## src/rtl/spi_ram_master.sv

```systemverilog
// rtl/spi_ram_master.sv - SPI mode-0 master running single-byte READ (0x03) / WRITE (0x02) on an 8-bit-address SPI RAM
// Optional SPI_WREN_EN: each WRITE is preceded by a separate one-byte WREN (0x06) frame.
module spi_ram_master #(
  parameter int unsigned CLK_DIV = 2
) (
  input  logic       clk,
  input  logic       rst_n,
  input  logic       start,
  input  logic       we,
  input  logic [7:0] addr,
  input  logic [7:0] wdata,
  output logic [7:0] rdata,
  output logic       busy,
  output logic       done,
  output logic       cs_n,
  output logic       mosi,
  input  logic       miso,
  output logic       sck
);
  typedef enum logic [2:0] {S_IDLE, S_SETUP, S_SHIFT, S_HOLD, S_GAP} state_t;
  localparam logic [3:0] DIV_LAST = 4'(CLK_DIV - 1);

  state_t      state_q, state_d;
  logic [3:0]  div_q, div_d;
  logic [4:0]  bit_q, bit_d;
  logic [23:0] sr_q, sr_d;
  logic [7:0]  rx_q, rx_d, rdata_q, rdata_d;
  logic        we_q, we_d, sck_q, sck_d, cs_n_q, cs_n_d;
  logic        busy_q, busy_d, done_q, done_d;
  logic        div_end;
  logic [4:0]  bit_last;

`ifdef SPI_WREN_EN
  logic        wren_q, wren_d;
  logic [15:0] wr_q, wr_d;  // addr/wdata parked while the WREN frame runs
  assign bit_last = wren_q ? 5'd7 : 5'd23;
`else
  assign bit_last = 5'd23;
`endif

  assign div_end = (div_q == DIV_LAST);

  always_comb begin
    state_d = state_q;
    div_d   = div_q + 4'd1;
    bit_d   = bit_q;
    sr_d    = sr_q;
    rx_d    = rx_q;
    rdata_d = rdata_q;
    we_d    = we_q;
    sck_d   = sck_q;
    cs_n_d  = cs_n_q;
    busy_d  = busy_q;
    done_d  = 1'b0;
`ifdef SPI_WREN_EN
    wren_d  = wren_q;
    wr_d    = wr_q;
`endif
    case (state_q)
      S_IDLE: begin
        div_d = '0;
        bit_d = '0;
        if (start) begin
          state_d = S_SETUP;
          we_d    = we;
          busy_d  = 1'b1;
          cs_n_d  = 1'b0;
          sr_d    = {(we ? 8'h02 : 8'h03), addr, (we ? wdata : 8'h00)};
`ifdef SPI_WREN_EN
          wr_d   = {addr, wdata};
          wren_d = we;
          if (we) sr_d = {8'h06, 16'h0000};
`endif
        end
      end
      S_SETUP: begin
        if (div_end) begin
          state_d = S_SHIFT;
          div_d   = '0;
        end
      end
      S_SHIFT: begin
        // Each phase lasts CLK_DIV cycles; sample on the rising toggle, shift on the falling one
        if (div_end) begin
          div_d = '0;
          sck_d = ~sck_q;
          if (!sck_q) begin
            rx_d = {rx_q[6:0], miso};
          end else begin
            sr_d  = {sr_q[22:0], 1'b0};
            bit_d = bit_q + 5'd1;
            if (bit_q == bit_last) state_d = S_HOLD;
          end
        end
      end
      S_HOLD: begin
        if (div_end) begin
          state_d = S_GAP;
          div_d   = '0;
          cs_n_d  = 1'b1;
`ifdef SPI_WREN_EN
          if (!wren_q) begin
            done_d = 1'b1;
            if (!we_q) rdata_d = rx_q;
          end
`else
          done_d = 1'b1;
          if (!we_q) rdata_d = rx_q;
`endif
        end
      end
      S_GAP: begin
        if (div_end) begin
          div_d = '0;
`ifdef SPI_WREN_EN
          if (wren_q) begin
            wren_d  = 1'b0;
            state_d = S_SETUP;
            cs_n_d  = 1'b0;
            bit_d   = '0;
            sr_d    = {8'h02, wr_q};
          end else begin
            state_d = S_IDLE;
            busy_d  = 1'b0;
          end
`else
          state_d = S_IDLE;
          busy_d  = 1'b0;
`endif
        end
      end
      default: state_d = S_IDLE;
    endcase
  end

  always_ff @(posedge clk or negedge rst_n) begin
    if (!rst_n) begin
      state_q <= S_IDLE;
      div_q   <= '0;
      bit_q   <= '0;
      sr_q    <= '0;
      rx_q    <= '0;
      rdata_q <= '0;
      we_q    <= 1'b0;
      sck_q   <= 1'b0;
      cs_n_q  <= 1'b1;
      busy_q  <= 1'b0;
      done_q  <= 1'b0;
`ifdef SPI_WREN_EN
      wren_q  <= 1'b0;
      wr_q    <= '0;
`endif
    end else begin
      state_q <= state_d;
      div_q   <= div_d;
      bit_q   <= bit_d;
      sr_q    <= sr_d;
      rx_q    <= rx_d;
      rdata_q <= rdata_d;
      we_q    <= we_d;
      sck_q   <= sck_d;
      cs_n_q  <= cs_n_d;
      busy_q  <= busy_d;
      done_q  <= done_d;
`ifdef SPI_WREN_EN
      wren_q  <= wren_d;
      wr_q    <= wr_d;
`endif
    end
  end

  assign rdata = rdata_q;
  assign busy  = busy_q;
  assign done  = done_q;
  assign cs_n  = cs_n_q;
  assign sck   = sck_q;
  assign mosi  = sr_q[23] & ~cs_n_q;
endmodule

```

## config.mk

```make
export PLATFORM = ihp-sg13g2
export DESIGN_NAME = spi_ram_master
export DESIGN_NICKNAME = d
export VERILOG_FILES = /design/src/rtl/spi_ram_master.sv
export SDC_FILE = /design/constraint.sdc
export NUM_CORES = 1
export LEC_CHECK = 0
export ABC_AREA = 1
export ABC_CLOCK_PERIOD_IN_PS = 3300
export BUFFER_PORTS_ARGS = -buffer_cell sg13g2_buf_1
export CORE_MARGIN = 24
export CORE_UTILIZATION = 62
export DETAILED_ROUTE_END_ITERATION = 7
export PLACE_DENSITY = 0.87
export SLEW_MARGIN = 40
export SYNTH_ARGS = -nofsm -noshare
export SYNTH_HDL_FRONTEND = slang
export SYNTH_SLANG_ARGS = --single-unit
```

## constraint.sdc

```tcl
create_clock -name clk -period 3.3 [get_ports clk]
set_clock_uncertainty 0.15 [all_clocks]
set_input_delay 0.165 -clock clk [delete_from_list [all_inputs] [get_ports clk]]
set_output_delay 0.165 -clock clk [all_outputs]
set_load 0.1 [all_outputs]
```

==> flow_metrics.tcl, run 1 <==
set metrics [dict create \
    status "finished, violations left" \
    violations "max-fanout violations" \
    final.fill_count 327 \
    power_density_nw_per_um2 429 \
    die_area_sq_um 19200 \
    row_count 23 \
    crit_type "reg2reg" \
    antenna_found_initial 0 \
    yosys-top-cells-area "dfrbpq_1 55%, nand2_1 14%, o21ai_1 5.9%" \
    period_needed_ns 1.73 \
    cts_resized 0 \
    setup_viol 0 \
    h-tree-depth 4 \
    crit_path_start_kind "register" \
    numPortBuffers 33 \
    synth_top_area_share_pct 54.8 \
    fp.dieH_um 139 \
    cp_data_required_time_ns 3.35 \
    grt_pass1_vias 2401 \
    cts_buffers 17 \
    hp-class "in2reg" \
    yosysTopAreaCell "dfrbpq_1" \
    drtIter0Drc 168 \
    fin_nets 432 \
    drt-pass1-iter-count 4 \
    yosysUniqueCellTypes 22 \
    core_region_area_sq_um 7850 \
    cts-hold-fix-buffers 19 \
    syn_avg_cell_area_sq_um 15.5 \
    n_tap_cell 0 \
    max_freq_mhz 579 \
    place_congestion 0.484 \
    endpoint_kind "register" \
    clkTransAtPathRegs_ns 0.03 \
    cts.sinks 57 \
    vias 2390 \
    cap_violations 0 \
    clock_path_buffers 2 \
    grt_pass1_wl_um 14900 \
    wire_per_inst_um 22.0 \
    synth_seq_cells 57 \
    syn2layout_area_growth_pct 19.4 \
    finalMaxSlewViolations 0 \
    p_leak_nw 153 \
    cts-root-buf "buf_4" \
    cp.arrival_ns 1.77 \
    drv_fanout 1 \
    dp_hpwl_um 6130 \
    peakVddDrop_mv 4.20 \
    synth_fp_nets 350 \
    worstSkewPairLatency_ns 0.32 \
    post-route-drc-count 0 \
    postRouteAntennaNets 0 \
    cp_max_fo 8 \
    drt_wl_total_um 9150 \
    cts_tree "built" \
    finalCritPeriodShare_pct 52.3 \
    globalRouteOverflowTotal 0 \
    track_usage_pct 6.83 \
    postCtsSetupRepairBufs 0 \
    hold_violations 0 \
    avgViaCountPerCell 5.75 \
    maxSlewHeadroom_pct 82.4 \
    rsz0062_at_grt "no" \
    layout-drive-gt1-share_pct 12.3 \
    die_x_um 139 \
    netlist_instances 329 \
    ys_seq_area_share_pct 54.8 \
    ioPinCount 34 \
    n_antenna_cell 0 \
    finish.utilization_pct 77.5 \
    ys_warn_count 1 \
    synth_area_sq_um 5090 \
    worstMarginPinSlew_ns 0.441 \
    grt_max_degree 17 \
    initial_utilization_pct 64.9 \
    tns_ns 0 \
]
[layer usage]
metal | routed length, um | global-route usage [%]
Metal2 | 5010 | 18.6
Metal3 | 3450 | 9.46
Metal4 | 657 | 0.381
Metal5 | 30 | 0
[cell usage in the layout, fill, tap and decap left out, types with 2 or more instances in the layout]
cell and instances:
nand2_1 100, dlygate4sd3_1 19, nand3_1 19, dfrbpq_1 57, nand2b_1 2, buf_1 54, nor2_1 8, nor3_1 5
buf_8 16, nand2_2 25, xnor2_1 4, inv_1 43, nor2b_1 13, a21oi_1 7, o21ai_1 33, nor2_2 5
[final cells by class]
class | instances | area, sq um | area share (%)
flip-flops and latches | 57 | 2790 | 45.9
multi-input cells | 225 | 1950 | 32.1
clock inverters | 7 | 38.1 | 0.626
repair buffers | 73 | 702 | 11.5
inverters | 37 | 203 | 3.34
clock buffers | 17 | 392 | 6.44
[final timing paths]
path,start,end,slack [ns],cells past startpoint
max in group asynchronous,rst_n,busy,1.89,5
worst min register to register,sr_q[19],sr_q[19],0.14,2
min in group asynchronous,rst_n,rx_q[0],0.30,2
worst max register to register,div_q[2],sr_q[5],1.57,8
worst min-delay path,wdata[5],sr_q[5],0.01,5
worst max-delay path,div_q[2],sr_q[5],1.57,8
[critical path, cell delays in order (launching register included)]
cell,delay [ns]
dfrbpq_1,0.21
nor2_2,0.07
nand3_1,0.29
a21oi_2,0.22
nand2_2,0.18
buf_1,0.17
buf_1,0.19
nand2_2,0.06
nand2_1,0.07
[Yosys cell counts, drive strengths merged]
| cell type | count |
|---|---|
| a21oi | 8 |
| buf | 10 |
| dfrbpq | 57 |
| inv | 37 |
| mux2 | 1 |
| nand2 | 125 |
| nand2b | 3 |
| nand3 | 19 |
| nor2 | 13 |
| nor2b | 13 |
| nor3 | 5 |
| nor4 | 1 |
| o21ai | 33 |
| xnor2 | 4 |
[kinds of logic after synthesis]
| group | Yosys count | share of synthesized area [%] |
|---|---|---|
| simple gates | 179 | 29.5 |
| flops | 57 | 54.8 |
| mux | 1 | 0.356 |
| xor+xnor | 4 | 1.14 |
| compound gates | 41 | 7.41 |
| buf+inv | 47 | 6.84 |
[flip-flops by register name, indices dropped and copies added, names as in the netlist]
name / flops
sck: 1
state_q: 3
cs_n: 1
rdata: 8
div_q: 4
done: 1
sr_q: 24
we_q: 1
rx_q: 8
bit_q: 5
busy: 1
[metrics by stage]
step	hold slack [ns]	instance area [sq um]	total power [mW]	worst slack (ns)	std cells
after global placement	0.124	5340	1.99	1.74	373
after CTS	0.0140	6080	2.61	1.60	416
final	0.0142	6080	2.61	1.57	416
after detailed placement	0.130	5340	2.01	1.66	373
after global routing	0.0221	6080	2.75	1.49	416
after floorplan	0.112	5090	1.89	1.87	329
[report_power, final]
part,internal [mW],switching (mW)
clock network,0.370,0.199
registers,1.22,0.0939
logic,0.218,0.507
Power figures use the tool's default switching activity.
==> run 2, diff against run 1 <==
Settings changed: ABC_AREA 1 to 0, ABC_CLOCK_PERIOD_IN_PS 3300 to 1800, CORE_UTILIZATION 62 to 57, PLACE_DENSITY 0.87 to 0.81.
Clock period 3.3 ns to 1.8 ns, I/O delays scaled along.
==> flow_metrics.tcl, run 2 <==
set metrics [dict create \
    whs_endpoint "sr_q[18]" \
    die_x_um 141 \
    worstHoldPathCells 2 \
    n_tap_cell 0 \
    netlist_instances 243 \
    yosysUniqueCellTypes 29 \
    numPortBuffers 33 \
    clock_path_buffers 2 \
    grt_pass1_vias 2184 \
    cts_resized 0 \
    avgViaCountPerCell 6.23 \
    clkPwrFrac_pct 37.2 \
    worstMarginPinSlew_ns 0.537 \
    synth_most_common_cell "dfrbpq_1" \
    min_from "sr_q[18]" \
    syn2layout_area_growth_pct 20.8 \
    core_region_area_sq_um 8450 \
    globalRouteOverflowTotal 0 \
    layout-drive-gt1-share_pct 6.61 \
    rsz0062_at_grt "no" \
    ys_dominant_reg_cell "dfrbpq_1" \
    peakVddDrop_mv 4.11 \
    cp_data_required_time_ns 1.83 \
    drtIter0Drc 111 \
    p_int_mw 2.41 \
    syn_avg_cell_area_sq_um 20.4 \
    fp.dieH_um 141 \
    finalCritPeriodShare_pct 96.0 \
    largest_reg_flops 24 \
    die_area_sq_um 20000 \
    timing.rr.end "sr_q[0]" \
    swShare_pct 14.3 \
    cp.arrival_ns 1.76 \
    grt_max_degree 17 \
    hp-class "reg2reg" \
    setup_viol 0 \
    hold_violations 0 \
    pre_cts_ws_ns 0.333 \
    grt_pass1_wl_um 14300 \
    rr_worst_depth 7 \
    final_common_cell "dfrbpq_1" \
    cts_buffers 17 \
    dp_hpwl_um 5720 \
    max_freq_mhz 579 \
    crit_top_cell "buf_1" \
    ys_seq_area_share_pct 56.2 \
    drv_fanout 1 \
    p_leak_nw 203 \
    max_stage_delay_ns 0.42 \
    synth_top_area_share_pct 56.2 \
    finalMaxSlewViolations 0 \
    postCtsSetupRepairBufs 0 \
    yosysTopAreaCell "dfrbpq_1" \
    synth_common_cells "57 x dfrbpq_1, 49 x mux2_1, 20 x nor2_1" \
    p_sw_mw 0.403 \
    synth_area_sq_um 4970 \
    tns_ns 0 \
    track_usage_pct 6.64 \
    wire_per_inst_um 26.8 \
    cts-hold-fix-buffers 22 \
    crit_path_cell_trace "buf_1 > nor2b_1 > nand2b_1 > buf_1 > nand4_1 > dlygate4sd3_1 > o21ai_1" \
    cpMaxStageDelayCell "dlygate4sd3_1" \
    synth_fp_nets 264 \
    drt_wl_total_um 8920 \
    cts.sinks 57 \
    largest-register "sr_q" \
    pwr-share-comb_pct 2.5 \
    setup_ws_ns 0.0715 \
    drt-pass1-iter-count 4 \
    post-route-drc-count 0 \
    crit_path_start_kind "register" \
    antenna_found_initial 0 \
    period_needed_ns 1.73 \
    postRouteAntennaNets 0 \
    p_seq_share_pct 60.3 \
    mostFrequentLayoutCells "57 x dfrbpq_1, 54 x buf_1, 49 x mux2_1, 22 x dlygate4sd3_1, 20 x nor2_1" \
    place_congestion 0.493 \
    clkTransAtPathRegs_ns 0.03 \
    cp_max_fo 8 \
    crit_type "reg2reg" \
    power.total_mw 2.82 \
    status "finished, violations left" \
    yosys-top-cells-area "dfrbpq_1 56%, mux2_1 18%, nor2_1 2.9%" \
    synth_seq_cells 57 \
    reg2reg_from "state_q[2]" \
    rrSetupSlack_ns 0.07 \
    fin_nets 349 \
    cts-root-buf "buf_4" \
    power_density_nw_per_um2 469 \
    row_count 24 \
    cap_violations 0 \
    worstSkewPairLatency_ns 0.33 \
    violations "max-fanout violations" \
    ys_warn_count 1 \
    h-tree-depth 4 \
    n_antenna_cell 0 \
    endpoint_kind "register" \
    final.fill_count 343 \
    ioPinCount 34 \
    initial_utilization_pct 58.8 \
    maxSlewHeadroom_pct 78.6 \
    vias 2075 \
    cts_tree "built" \
    fin_hold_ws_ns 0.156 \
]
## run 2: cell count changes after synthesis, moves of 10 or more
cell	change
o21ai_1	-20
mux2_1	+48
nand2_2	-24
nand2_1	-88
nor2_1	+12
nor2b_1	-10
inv_1	-24
## run 2: how the worst max path moves through the flow
stage / from / end / depth (start not counted)
floorplan: sck / sr_q[10] / 7
global placement: div_q[0] / rx_q[6] / 5
detailed placement: div_q[0] / rx_q[1] / 5
global route: state_q[2] / sr_q[0] / 7
CTS: state_q[2] / sr_q[0] / 7
finish: state_q[2] / sr_q[0] / 7
## run 2: layout make-up
type,instances,area [sq um],area share (%)
clock buffer,17,392,6.53
clock inverter,7,38.1,0.635
inverter,12,65.3,1.09
multi-input combinational,163,1950,32.5
sequential,57,2790,46.5
timing repair buffer,77,760,12.7
## run 2: through the flow
| stage | utilization (%) | std cells | area [sq um] |
|---|---|---|---|
| final | 71.0 | 333 | 6000 |
| after global routing | 71.0 | 333 | 6000 |
| after CTS | 71.0 | 333 | 6000 |
| after detailed placement | 61.7 | 287 | 5210 |
| after global placement | 61.7 | 287 | 5210 |
| after floorplan | - | 243 | 4970 |
## run 2: kinds of logic after synthesis
group	after synthesis	synth area share (%)
simple gates	82	14.6
flops	57	56.2
mux	49	17.9
compound gates	29	5.88
buf+inv	23	4.49
xor+xnor	3	0.877
## run 2: layer usage
metal | share of wire (%) | routed length [um] | global-route usage [%]
Metal2 | 55 | 4920 | 17.6
Metal3 | 40 | 3570 | 9.41
Metal5 | 0 | 0 | 0
Metal4 | 4.8 | 427 | 0.562
## run 2: power groups by stage
stage | combinational (mW) | clock, mW | sequential (mW)
6_report | 0.0705 | 1.05 | 1.70
3_3_place_gp | 0.0400 | 0 | 1.71
4_1_cts | 0.0681 | 1.06 | 1.70
5_1_grt | 0.0763 | 1.13 | 1.70
2_1_floorplan | 0.00951 | 0 | 1.71
3_5_place_dp | 0.0406 | 0 | 1.71
## run 2: critical path, delay by kind of cell (launching register included)
kind                   cells  cell delay (ns)
AND/OR/NAND/NOR            3             0.33
flip-flops                 1             0.23
AO/OA/AOI/OAI              1             0.06
buffers and inverters      3             0.81
==> run 3, diff against run 2 <==
--- a/config.mk
+++ b/config.mk
@@ -10,7 +10,7 @@
 export BUFFER_PORTS_ARGS = -buffer_cell sg13g2_buf_1
 export CORE_MARGIN = 24
-export CORE_UTILIZATION = 57
+export CORE_UTILIZATION = 42
+export CTS_CLUSTER_SIZE = 7
 export DETAILED_ROUTE_END_ITERATION = 7
-export PLACE_DENSITY = 0.81
 export SLEW_MARGIN = 40
 export SYNTH_ARGS = -nofsm -noshare
--- a/constraint.sdc
+++ b/constraint.sdc
@@ -3,3 +3,3 @@
 set_input_delay 0.09 -clock clk [delete_from_list [all_inputs] [get_ports clk]]
 set_output_delay 0.09 -clock clk [all_outputs]
-set_load 0.1 [all_outputs]
+set_load 0.02 [all_outputs]
==> flow_metrics.tcl, run 3 (same netlist as run 2, synthesis figures left out) <==
set metrics [dict create \
    status "finished, violations left" \
    largest-register "sr_q" \
    postRouteAntennaNets 0 \
    mostFrequentLayoutCells "57 x dfrbpq_1, 56 x buf_1, 49 x mux2_1, 22 x dlygate4sd3_1, 20 x nor2_1" \
    cts_tree "built" \
    globalRouteOverflowTotal 0 \
    final_common_cell "dfrbpq_1" \
    die_area_sq_um 24600 \
    dp_hpwl_um 5900 \
    p_leak_nw 384 \
    syn2layout_area_growth_pct 21.1 \
    peakVddDrop_mv 3.97 \
    die_x_um 157 \
    cts_buffers 17 \
    rrSetupSlack_ns 0.14 \
    worstMarginPinSlew_ns 0.315 \
    clkTransAtPathRegs_ns 0.03 \
    setup_viol 0 \
    cts.sinks 57 \
    cap_violations 0 \
    h-tree-depth 4 \
    tns_ns 0 \
    cts-root-buf "buf_4" \
    cp_data_required_time_ns 1.85 \
    power.total_mw 2.82 \
    numPortBuffers 33 \
    track_usage_pct 4.79 \
    power_density_nw_per_um2 469 \
    finalCritPeriodShare_pct 92.0 \
    drv_fanout 1 \
    antenna_found_initial 0 \
    fin_nets 351 \
    worstSkewPairLatency_ns 0.33 \
    vias 1954 \
    row_count 28 \
    layout-drive-gt1-share_pct 6.57 \
    grt_pass1_vias 2110 \
    crit_type "reg2reg" \
    final.fill_count 620 \
    endpoint_kind "register" \
    core_region_area_sq_um 11500 \
    cp.arrival_ns 1.71 \
    largest_reg_flops 24 \
    maxSlewHeadroom_pct 87.4 \
    violations "max-fanout violations" \
    rsz0062_at_grt "no" \
    n_tap_cell 0 \
    finalMaxSlewViolations 0 \
    fp.dieH_um 157 \
    avgViaCountPerCell 5.83 \
    cp_max_fo 8 \
    drtIter0Drc 84 \
    ioPinCount 34 \
    drt_wl_total_um 8060 \
    clock_path_buffers 2 \
    n_antenna_cell 0 \
    max_freq_mhz 604 \
    initial_utilization_pct 43.3 \
    hp-class "reg2reg" \
    wire_per_inst_um 24.1 \
    postCtsSetupRepairBufs 0 \
    hold_violations 0 \
    crit_path_start_kind "register" \
    drt-pass1-iter-count 4 \
    post-route-drc-count 0 \
    place_congestion 0.487 \
    period_needed_ns 1.66 \
    grt_max_degree 17 \
    grt_pass1_wl_um 13000 \
]
==> run 3: changes by cell type in the layout (fill, tap and decap cells not counted) <==
cell,previous run,this run
buf_1,54,56
==> run 3: layout make-up <==
class	count	area (sq um)	share of cell area (%)
Clock inverter	7	38.1	0.633
Multi-Input combinational cell	163	1950	32.5
Timing Repair Buffer	79	775	12.9
Sequential cell	57	2790	46.4
Clock buffer	17	392	6.52
Inverter	12	65.3	1.09
==> run 3: layer usage <==
layer	global-route usage, %	wire (um)
Metal3	8.00	3700
Metal2	11.6	4230
Metal5	0	0
Metal4	0	131
==> run 3: path summary, 6_finish.rpt <==
kind	start	to	cells past startpoint
min in group asynchronous	rst_n	sr_q[3]	2
min	sr_q[0]	sr_q[0]	2
max	state_q[0]	sr_q[0]	6
max in group asynchronous	rst_n	busy	4
max reg2reg	state_q[0]	sr_q[0]	6
min reg2reg	sr_q[0]	sr_q[0]	2
==> run 3: repair_timing <==
action | in CTS | in global routing
endpoints found under the hold margin | 25 | 0
resized for setup | 0 | 0
hold buffers | 22 | 0
==> run 3: metrics by stage <==
| stage | instances | hold WS [ns] | area [sq um] | setup slack, ns | util [%] |
|---|---|---|---|---|---|
| 2_1_floorplan | 243 | 0.0370 | 4970 | 0.375 | - |
| 3_3_place_gp | 289 | 0.127 | 5230 | 0.316 | 45.5 |
| 3_5_place_dp | 289 | 0.115 | 5230 | 0.325 | 45.5 |
| 4_1_cts | 335 | 0.154 | 6010 | 0.164 | 52.4 |
| 5_1_grt | 335 | 0.166 | 6010 | 0.0197 | 52.4 |
| 6_report | 335 | 0.153 | 6010 | 0.143 | 52.4 |
==> run 3: report_power, final <==
part           total, mW  internal [mW]  switching [mW]
Sequential          1.70           1.69         0.00382
Combinational     0.0679         0.0406          0.0273
Clock               1.06          0.680           0.375
Total               2.82           2.41           0.406
==> run 3: worst max-delay path: stages, from the launching register on <==
cell and delay, ns:
dfrbpq_1 0.22, buf_1 0.17, nand2b_1 0.16, buf_1 0.23, nand4_1 0.15, dlygate4sd3_1 0.41, o21ai_1 0.04
